==> config.mk <==
export PLATFORM = asap7
export DESIGN_NAME = frame_writer_flat
export DESIGN_NICKNAME = d
export VERILOG_FILES = /design/src/rtl/frame_writer_if.sv /design/src/rtl/frame_writer.sv /design/src/flat_wrapper.sv
export SDC_FILE = /design/constraint.sdc
export NUM_CORES = 1
export LEC_CHECK = 0
export BUFFER_PORTS_ARGS = -buffer_cell BUFx2_ASAP7_75t_R
export CAP_MARGIN = 20
export CORE_ASPECT_RATIO = 0.6
export CORE_UTILIZATION = 55
export CORNER = BC
export CTS_CLUSTER_DIAMETER = 30
export DETAILED_ROUTE_END_ITERATION = 8
export MAX_ROUTING_LAYER = M5
export PLACE_DENSITY = 0.81
export RECOVER_POWER = 25
export SETUP_SLACK_MARGIN = 40.0
export SKIP_LAST_GASP = 1
export SLEW_MARGIN = 20
export SYNTH_ARGS = -nofsm -noshare
export SYNTH_HDL_FRONTEND = slang
export SYNTH_SLANG_ARGS = --single-unit
==> constraint.sdc <==
# times in ps, capacitances in fF
create_clock -name clk -period 259 [get_ports clk]
set_input_delay 38.85 -clock clk [delete_from_list [all_inputs] [get_ports clk]]
set_output_delay 38.85 -clock clk [all_outputs]
set_load 10 [all_outputs]
==> src/rtl/frame_writer_if.sv <==
// Byte-stream input and registered memory write port of frame_writer.
// slave is the frame_writer side; master is the stream source / memory side.
interface frame_writer_if #(
  parameter int ADDR_W = 17
);
  logic [7:0]        in_data;
  logic              in_valid;
  logic              in_ready;
  logic              wr_en;
  logic              wr_ready;
  logic [ADDR_W-1:0] wr_addr;
  logic [5:0]        wr_data;
  logic              frame_done;
  logic              err;
  logic [15:0]       checksum;

  modport master (
    output in_data, in_valid, wr_ready,
    input  in_ready, wr_en, wr_addr, wr_data, frame_done, err, checksum
  );

  modport slave (
    input  in_data, in_valid, wr_ready,
    output in_ready, wr_en, wr_addr, wr_data, frame_done, err, checksum
  );
endinterface

==> src/rtl/frame_writer.sv <==
// Frame memory write side: turns SOF/PIXEL bytes into sequential pixel writes.
// Optional running byte checksum enabled by defining FRAME_WRITER_CHECKSUM_EN.
module frame_writer #(
  parameter int H_PIXELS = 400,
  parameter int V_PIXELS = 300,
  parameter int ADDR_W   = 17
) (
  input  logic           clk,
  input  logic           rst_n,
  frame_writer_if.slave  bus
);
  localparam logic [1:0] ST_IDLE   = 2'd0;
  localparam logic [1:0] ST_RECV   = 2'd1;
  localparam logic [1:0] ST_FULL   = 2'd2;
  localparam logic [1:0] CMD_PIXEL = 2'b00;
  localparam logic [1:0] CMD_SOF   = 2'b11;
  localparam logic [ADDR_W-1:0] LAST_ADDR = ADDR_W'(H_PIXELS * V_PIXELS - 1);

  logic [1:0]        state_r;
  logic [1:0]        state_s;
  logic [ADDR_W-1:0] cnt_r;
  logic [ADDR_W-1:0] cnt_s;
  logic              err_r;
  logic              err_s;
  logic              wr_en_r;
  logic [ADDR_W-1:0] wr_addr_r;
  logic [5:0]        wr_data_r;
  logic              frame_done_r;
  logic              in_ready_s;
  logic              accept_s;
  logic              load_s;
  logic              done_s;
  logic [1:0]        cmd_s;

  // A new byte may enter whenever the output register is empty or draining.
  assign in_ready_s = !wr_en_r || bus.wr_ready;
  assign accept_s   = bus.in_valid && in_ready_s;
  assign cmd_s      = bus.in_data[7:6];

  // Next-state, address counter and error decode for the accepted byte.
  always_comb begin
    state_s = state_r;
    cnt_s   = cnt_r;
    err_s   = err_r;
    load_s  = 1'b0;
    done_s  = 1'b0;
    if (accept_s && (cmd_s == CMD_SOF)) begin
      state_s = ST_RECV;
      cnt_s   = {ADDR_W{1'b0}};
      err_s   = 1'b0;
    end else if (accept_s) begin
      case (state_r)
        ST_RECV: begin
          if (cmd_s == CMD_PIXEL) begin
            load_s = 1'b1;
            if (cnt_r == LAST_ADDR) begin
              state_s = ST_FULL;
              cnt_s   = {ADDR_W{1'b0}};
              done_s  = 1'b1;
            end else begin
              cnt_s = cnt_r + ADDR_W'(1);
            end
          end else begin
            err_s = 1'b1;
          end
        end
        ST_IDLE, ST_FULL: err_s = 1'b1;
        default: begin
          state_s = ST_IDLE;
          err_s   = 1'b1;
        end
      endcase
    end else if ((state_r != ST_IDLE) && (state_r != ST_RECV) && (state_r != ST_FULL)) begin
      state_s = ST_IDLE;
    end else begin
      state_s = state_r;
    end
  end

  // Control state, counter and the one-entry write output register.
  always_ff @(posedge clk or negedge rst_n) begin
    if (!rst_n) begin
      state_r      <= ST_IDLE;
      cnt_r        <= {ADDR_W{1'b0}};
      err_r        <= 1'b0;
      frame_done_r <= 1'b0;
      wr_en_r      <= 1'b0;
      wr_addr_r    <= {ADDR_W{1'b0}};
      wr_data_r    <= 6'd0;
    end else begin
      state_r      <= state_s;
      cnt_r        <= cnt_s;
      err_r        <= err_s;
      frame_done_r <= done_s;
      if (load_s) begin
        wr_en_r   <= 1'b1;
        wr_addr_r <= cnt_r;
        wr_data_r <= bus.in_data[5:0];
      end else if (bus.wr_ready) begin
        wr_en_r <= 1'b0;
      end else begin
        wr_en_r <= wr_en_r;
      end
    end
  end

`ifdef FRAME_WRITER_CHECKSUM_EN
  logic [15:0] checksum_r;
  logic        sof_s;

  assign sof_s = accept_s && (cmd_s == CMD_SOF);

  // Running modulo-2^16 sum of the pixel bytes written in the current frame.
  always_ff @(posedge clk or negedge rst_n) begin
    if (!rst_n) begin
      checksum_r <= 16'd0;
    end else if (sof_s) begin
      checksum_r <= 16'd0;
    end else if (load_s) begin
      checksum_r <= checksum_r + {8'd0, bus.in_data};
    end else begin
      checksum_r <= checksum_r;
    end
  end

  assign bus.checksum = checksum_r;
`else
  assign bus.checksum = 16'd0;
`endif

  assign bus.in_ready   = in_ready_s;
  assign bus.wr_en      = wr_en_r;
  assign bus.wr_addr    = wr_addr_r;
  assign bus.wr_data    = wr_data_r;
  assign bus.frame_done = frame_done_r;
  assign bus.err        = err_r;
endmodule

==> src/flat_wrapper.sv <==
// flat-port wrapper written by rule: the top's interface ports become plain ports
module frame_writer_flat 
#(
  parameter int H_PIXELS = 400,
  parameter int V_PIXELS = 300,
  parameter int ADDR_W   = 17
)
  (clk, rst_n, bus_in_data, bus_in_valid, bus_wr_ready, bus_in_ready, bus_wr_en, bus_wr_addr, bus_wr_data, bus_frame_done, bus_err, bus_checksum);
  frame_writer_if #(.ADDR_W(ADDR_W)) bus_i ();
  input  logic clk;
  input  logic rst_n;
  input wire logic [$bits(bus_i.in_data)-1:0] bus_in_data;
  input wire logic [$bits(bus_i.in_valid)-1:0] bus_in_valid;
  input wire logic [$bits(bus_i.wr_ready)-1:0] bus_wr_ready;
  output wire logic [$bits(bus_i.in_ready)-1:0] bus_in_ready;
  output wire logic [$bits(bus_i.wr_en)-1:0] bus_wr_en;
  output wire logic [$bits(bus_i.wr_addr)-1:0] bus_wr_addr;
  output wire logic [$bits(bus_i.wr_data)-1:0] bus_wr_data;
  output wire logic [$bits(bus_i.frame_done)-1:0] bus_frame_done;
  output wire logic [$bits(bus_i.err)-1:0] bus_err;
  output wire logic [$bits(bus_i.checksum)-1:0] bus_checksum;
  assign bus_i.in_data = bus_in_data;
  assign bus_i.in_valid = bus_in_valid;
  assign bus_i.wr_ready = bus_wr_ready;
  assign bus_in_ready = bus_i.in_ready;
  assign bus_wr_en = bus_i.wr_en;
  assign bus_wr_addr = bus_i.wr_addr;
  assign bus_wr_data = bus_i.wr_data;
  assign bus_frame_done = bus_i.frame_done;
  assign bus_err = bus_i.err;
  assign bus_checksum = bus_i.checksum;
  frame_writer #(.H_PIXELS(H_PIXELS), .V_PIXELS(V_PIXELS), .ADDR_W(ADDR_W)) u_core (.clk(clk), .rst_n(rst_n), .bus(bus_i));
endmodule
==> flow_summary.json, run 1 <==
{
  "drt-m2-wl_um": 237,
  "crit_top_cell": "OR4x2",
  "root_buffer": "BUFx2",
  "diodes": 0,
  "cts_buffers": 5,
  "fin_util_pct": 67.1,
  "tightest_slew_ps": 144,
  "grtUsageTotal_pct": 9.12,
  "synth.largest_area_cell": "DFFASRHQNx1",
  "period_minus_slack_ps": 218,
  "fmax_ghz": 4.58,
  "die-area_um2": 98.3,
  "drt_iter0_markers": 32,
  "slowest_stage": "DFFASRHQNx1",
  "m4_usage_pct": 2.21,
  "wl_m4_um": 60,
  "start_util_pct": 56.7,
  "ant_nets": 0,
  "crit_chain": "OR4x2 -> OR2x6 -> OR4x2 -> OR4x1 -> OAI21x1",
  "drc_errors": 0,
  "peakVddDrop_uv": 10500,
  "fin_total_pwr_w": 0.000860,
  "pin_count": 55,
  "grt_pass1_vias": 2063,
  "critPathTopFamily": "simple AND/OR/NAND/NOR gates",
  "p_leak_nw": 19.5,
  "arrival_ps": 247,
  "grtUsagem2_pct": 18.6,
  "synth_cell_types": 28,
  "yosys_warnings": 1,
  "synth_area_leaders": "DFFASRHQNx1, OA21x2, NAND2x1",
  "insertion_delay_ps": 40,
  "crit_path_max_incr_delay_ps": 58,
  "final_nets": 341,
  "fp-row-count": 22,
  "dr.pass1.iters": 3,
  "grt-ovfl-total": 0,
  "cp-start-kind": "flop",
  "dr_wl_m3_um": 241,
  "wl_um": 558,
  "tns_ps": 0,
  "portBuffers": 38,
  "routed_via_density": 6.19,
  "drive_gt1_share_pct": 33.6,
  "period_share_pct": 84.3,
  "h-tree-depth": 2,
  "p_per_area_mw_per_mm2": 21400,
  "design_area_um2": 40.3,
  "area_delta_synth_final_pct": 18.3,
  "synth_seq_cells": 45,
  "setup_viol": 0,
  "wl_per_cell_um": 1.49,
  "grt_pass1_wl_um": 910,
  "grt_max_degree": 46,
  "cts_tree": "built",
  "critPathBufInv": 0,
  "die_x_um": 12.2,
  "cp_data_required_time_ps": 288,
  "cts.path.max_buffers": 2,
  "syn_area_um2": 34.0,
  "final_cells": 374,
  "hp-class": "in2reg",
  "place_congestion": 0.602,
  "worstSetupEndpointType": "flop",
  "cts.sinks": 45,
  "hold_viol": 0,
  "vias": 2316,
  "cts.clk_slew.worst_paths_ps": 28,
  "dp.cells": 362,
  "outcome": "completed",
  "yosysSeqAreaShare_pct": 50.2,
  "placed_area_um2": 39.1,
  "rsz0062_at_grt": "true",
  "slew_viol_final": 0,
  "synth_cells": 243,
  "crit_type": "reg2reg",
  "cp_max_fo": 9,
  "core_um2": 60.0,
  "grt-busiest-layer": "M2",
  "dpl.hpwl_um": 432,
  "maxCapViolCount": 0,
  "die_y_um": 8.09,
  "avgSynthCellArea_um2": 0.140,
  "m3_usage_pct": 12.0,
  "finalClockSkew_ps": 4.04,
  "synth_top_area_share_pct": 50.2,
  "max_slew_margin_pct": 55.2
}
## final timing paths
kind	depth (start not counted)	slack, ps	end	startpoint
max	5	41	u_core.state_r[1]	u_core.cnt_r[1]
max in group asynchronous	1	207	u_core.bus.wr_addr[3]	rst_n
max reg2reg	5	41	u_core.state_r[1]	u_core.cnt_r[1]
min in group asynchronous	1	21	u_core.bus.wr_addr[10]	rst_n
min reg2reg	1	40	u_core.bus.wr_addr[0]	u_core.bus.wr_addr[0]
min	2	9	u_core.state_r[1]	bus_in_data[6]
## metal layers
| layer | vias up | share of wire [%] |
|---|---|---|
| M7 | - | 0 |
| M6 | 0 | 0 |
| M5 | 0 | 3.6 |
| M4 | 34 | 11 |
| M3 | 162 | 43 |
| M2 | 1243 | 42 |
| M1 | 877 | - |
## flip-flops by register name (all words and copies together), names as in the netlist
name,cells
u_core.bus.wr_addr,17
u_core.bus.frame_done,1
u_core.state_r,2
u_core.cnt_r,17
u_core.bus.err,1
u_core.bus.wr_data,6
u_core.bus.wr_en,1
## repair_timing
action	CTS	global route
setup buffers	1	3
resized for setup	2	1
pin swaps	0	1
setup endpoints to repair	8	11
hold buffers	0	0
## report_power, final
| group | total, W | switching [W] | internal, W |
|---|---|---|---|
| clock | 0.000141 | 0.0000843 | 0.0000570 |
| sequential | 0.000305 | 0.0000223 | 0.000283 |
| combinational | 0.000413 | 0.000294 | 0.000119 |
| total | 0.000860 | 0.000401 | 0.000459 |
## through the flow
step	hold slack, ps	setup slack [ps]
2_1_floorplan	21.9	54.4
3_3_place_gp	39.3	37.2
3_5_place_dp	39.6	34.3
4_1_cts	7.67	40.9
5_1_grt	6.61	38.2
6_report	8.75	40.7
## worst reg2reg max path, stage by stage, from the launching register on
cell and delay, ps:
DFFASRHQNx1 58, OR4x2 48, OR2x6 26, OR4x2 37, OR4x1 31, OAI21x1 9
## cells in the final DEF, fill, tap and decap left out, types with 2 or more instances in the layout
master and count:
AND2x2 14, AND3x1 6, AO21x1 13, AO32x1 2, BUFx2 43, BUFx3 5, BUFx6f 3, DFFASRHQNx1 45
INVx1 38, INVx3 2, NAND2x1 21, NOR2x1 4, OA211x2 4, OA21x2 21, OAI21x1 7, OR2x2 4
OR3x1 10, OR4x1 10, OR4x2 2, TIEHIx1 45, TIELOx1 16, XNOR2x2 5, XOR2x2 2
## kinds of logic after synthesis
group,count (synthesis),share of synthesized area [%]
other,2,0.257
DFF,45,50.2
and+or+nand+nor,77,20.9
buffers and inverters,64,10.9
xor gates and xnor gates,7,3.30
AOI/OAI and AO/OA,48,14.4
## final cells by class
| type | count | area, µm² |
|---|---|---|
| Multi-Input combinational cell | 132 | 13.2 |
| Timing Repair Buffer | 46 | 3.65 |
| Tie cell | 61 | 2.67 |
| Fill cell | 360 | 19.7 |
| Clock buffer | 6 | 0.598 |
| Sequential cell | 45 | 17.1 |
| Clock inverter | 2 | 0.146 |
| Tap cell | 44 | 1.28 |
| Inverter | 38 | 1.66 |
## synthesized netlist by cell type
library cell,count
NOR2x1,4
DFFASRHQNx1,45
AND2x2,14
AOI21x1,1
BUFx2,23
INVx1,38
BUFx3,1
OA211x2,4
AO21x1,13
OR4x2,1
OR3x2,1
OR2x6,1
BUFx6f,2
XOR2x2,2
OR2x2,4
TIEHIx1,1
NAND2x1,21
TIELOx1,1
OR2x4,1
OR5x1,1
OR3x1,10
AO32x1,2
OA21x2,21
AND3x1,6
XNOR2x2,5
OR4x1,11
AND4x1,2
OAI21x1,7
No activity file was read; power rests on OpenSTA's default activity.
==> run 2: changes to the inputs <==
--- a/config.mk
+++ b/config.mk
@@ -5,15 +5,16 @@
 export SDC_FILE = /design/constraint.sdc
 export NUM_CORES = 1
 export LEC_CHECK = 0
+export ABC_AREA = 1
 export BUFFER_PORTS_ARGS = -buffer_cell BUFx2_ASAP7_75t_R
 export CAP_MARGIN = 20
 export CORE_ASPECT_RATIO = 0.6
-export CORE_UTILIZATION = 55
+export CORE_UTILIZATION = 51
 export CORNER = BC
 export CTS_CLUSTER_DIAMETER = 30
 export DETAILED_ROUTE_END_ITERATION = 8
 export MAX_ROUTING_LAYER = M5
-export PLACE_DENSITY = 0.81
+export PLACE_DENSITY = 0.78
 export RECOVER_POWER = 25
 export SETUP_SLACK_MARGIN = 40.0
 export SKIP_LAST_GASP = 1
==> constraint.sdc (replaced) <==
# times in ps, capacitances in fF
create_clock -name clk -period 190 [get_ports clk]
set_input_delay 28.5 -clock clk [delete_from_list [all_inputs] [get_ports clk]]
set_output_delay 28.5 -clock clk [all_outputs]
set_load 10 [all_outputs]
==> run 2 against run 1 <==
Clock skew decreased by 0.82 ps. Largest cell class is now multi-input combinational cells. Setup slack got worse by 22 ps. Global-route usage increased by 1.6 points. Via count increased by 22%. Highest routed layer unchanged. Clock power increased by 43%. Critical path type unchanged.
==> flow_summary.json, run 2 <==
{
  "ant_nets": 0,
  "finalClockSkew_ps": 3.22,
  "final_nets": 455,
  "diodes": 0,
  "synth_common_cells": "INVx1, NOR2x1, DFFASRHQNx1",
  "synth_area_leaders": "DFFASRHQNx1, NOR2x1, AO21x1",
  "synth_seq_cells": 45,
  "drt_iter0_markers": 59,
  "synth.largest_area_cell": "DFFASRHQNx1",
  "cts.clk_slew.worst_paths_ps": 21,
  "p_per_area_mw_per_mm2": 20100,
  "synth_cells": 278,
  "grtUsageTotal_pct": 10.7,
  "portBuffers": 38,
  "die-area_um2": 111,
  "peakVddDrop_uv": 12000,
  "critPathTopFamily": "simple AND/OR/NAND/NOR gates",
  "period_share_pct": 90.0,
  "p_leak_nw": 33.5,
  "worstSetupEndpointType": "flop",
  "period_minus_slack_ps": 171,
  "tightest_slew_ps": 159,
  "crit_top_cell": "NOR2x1",
  "hp-class": "in2reg",
  "cts.sinks": 45,
  "pin_count": 55,
  "h-tree-depth": 2,
  "drive_gt1_share_pct": 39.0,
  "maxCapViolCount": 0,
  "setup_viol": 0,
  "slew_viol_final": 0,
  "ff2ff_setup_slack_ps": 19,
  "grt_pass1_vias": 2614,
  "synth_cell_types": 25,
  "wl_um": 782,
  "arrival_ps": 202,
  "rsz0062_at_grt": "true",
  "cp_data_required_time_ps": 221,
  "synthFlopType": "DFFASRHQNx1",
  "drc_errors": 0,
  "avgSynthCellArea_um2": 0.133,
  "outcome": "completed",
  "max_slew_margin_pct": 50.2,
  "cts.path.max_buffers": 2,
  "syn_area_um2": 36.9,
  "grt-ovfl-total": 0,
  "area_delta_synth_final_pct": 46.9,
  "insertion_delay_ps": 43,
  "synthArstFlopShare_pct": 100,
  "vias": 2821,
  "cts_buffers": 5,
  "start_util_pct": 52.2,
  "hold_viol": 0,
  "fmax_ghz": 5.85,
  "final_common_cell": "BUFx3",
  "yosys_warnings": 1,
  "die_y_um": 8.59,
  "routed_via_density": 5.73,
  "crit_path_max_incr_delay_ps": 45,
  "synth_most_common_cell": "INVx1",
  "die_x_um": 13.0,
  "fp-row-count": 24,
  "synth_top_area_share_pct": 46.3,
  "slowest_stage": "DFFASRHQNx1",
  "layout_common_cells": "BUFx3, DFFASRHQNx1, TIEHIx1",
  "crit_chain": "INVx1 -> NOR2x1 -> NAND2x2 -> NOR2x2 -> BUFx6f -> BUFx12f -> NOR2x1 -> AO21x1",
  "yosysSeqAreaShare_pct": 46.3,
  "fin_util_pct": 76.7,
  "wl_per_cell_um": 1.59,
  "cp_max_fo": 8,
  "cp-start-kind": "flop",
  "dr.pass1.iters": 2,
  "cts_tree": "built",
  "place_congestion": 0.594,
  "core_um2": 70.7,
  "grt_pass1_wl_um": 1200,
  "grt_max_degree": 46,
  "fillers": 343,
  "crit_type": "reg2reg",
  "root_buffer": "BUFx4",
  "tns_ps": 0,
  "dpl.hpwl_um": 492,
  "critPathBufInv": 3
}
## run 2: worst min-delay path, cell delays in order
cell    delay, ps
BUFx2          10
BUFx2          12
AO21x1         14
## run 2: power by group
group | total, W | switching (W) | internal, W | leakage [nW]
registers | 0.000339 | 0.0000293 | 0.000310 | 4.72
clock network | 0.000201 | 0.000123 | 0.0000774 | 0.554
logic | 0.000552 | 0.000322 | 0.000230 | 28.2
total | 0.00109 | 0.000474 | 0.000617 | 33.5
## run 2: per-stage QoR
stage                     hold WS, ps  power (W)  setup WS (ps)  std cells  area [µm²]
after floorplan                  11.6   0.000666           13.5        337        39.9
after global placement           43.3   0.000734           15.8        412        43.3
after detailed placement         43.6   0.000737           16.0        412        43.3
after CTS                        7.60    0.00102           22.9        471        50.2
after global routing             6.77    0.00112           14.3        492        54.2
final                            7.67    0.00109           19.0        492        54.2
## run 2: cell families (layout without fill, tap and decap cells)
| group | count (synthesis) | in the layout | share of synthesized area [%] |
|---|---|---|---|
| simple gates | 102 | 102 | 26.3 |
| buf+inv | 73 | 180 | 10.6 |
| compound gates | 54 | 54 | 15.7 |
| flops | 45 | 45 | 46.3 |
| other cells | 2 | 61 | 0.237 |
| xor+xnor | 2 | 2 | 0.870 |
## run 2: per-layer routing
| metal | wire length (µm) | track usage (%) | vias to the layer above | part of all wire (%) |
|---|---|---|---|---|
| M1 | - | - | 1102 | - |
| M4 | 75 | 2.65 | 32 | 9.6 |
| M3 | 386 | 15.7 | 166 | 49 |
| M7 | 0 | - | - | 0 |
| M2 | 304 | 20.4 | 1521 | 39 |
| M5 | 16 | 1.52 | 0 | 2.0 |
| M6 | 0 | - | 0 | 0 |
## run 2: path summary, 6_finish.rpt
path	start	endpoint	cells past startpoint
worst max-delay path	u_core.state_r[1]	u_core.bus.wr_addr[9]	8
worst min-delay path	bus_in_data[0]	u_core.bus.wr_data[0]	3
worst max register to register	u_core.state_r[1]	u_core.bus.wr_addr[9]	8
worst min register to register	u_core.bus.wr_addr[0]	u_core.bus.wr_addr[0]	2
max in group asynchronous	rst_n	u_core.cnt_r[9]	1
min in group asynchronous	rst_n	u_core.bus.wr_addr[11]	1
## run 2: area by class of cell
cell class              instances  area [µm²]  share of cell area (%)
inverters                      52        2.42                    4.47
multi-input cells             158        17.3                    31.9
repair buffers                120        12.6                    23.3
clock buffers                   6       0.583                    1.08
clock inverters                 2       0.175                   0.323
flip-flops and latches         45        17.1                    31.5
tie cells                      61        2.67                    4.92
well taps                      48        1.40                    2.58
## run 2: repair_timing
action | 4_1_cts | 5_1_grt
hold buffers | 6 | 0
endpoints found under the setup margin | 68 | 69
pin swaps | 21 | 16
setup buffers | 43 | 19
cloned | 2 | 2
endpoints found under the hold margin | 6 | 0
gates resized for setup | 55 | 55
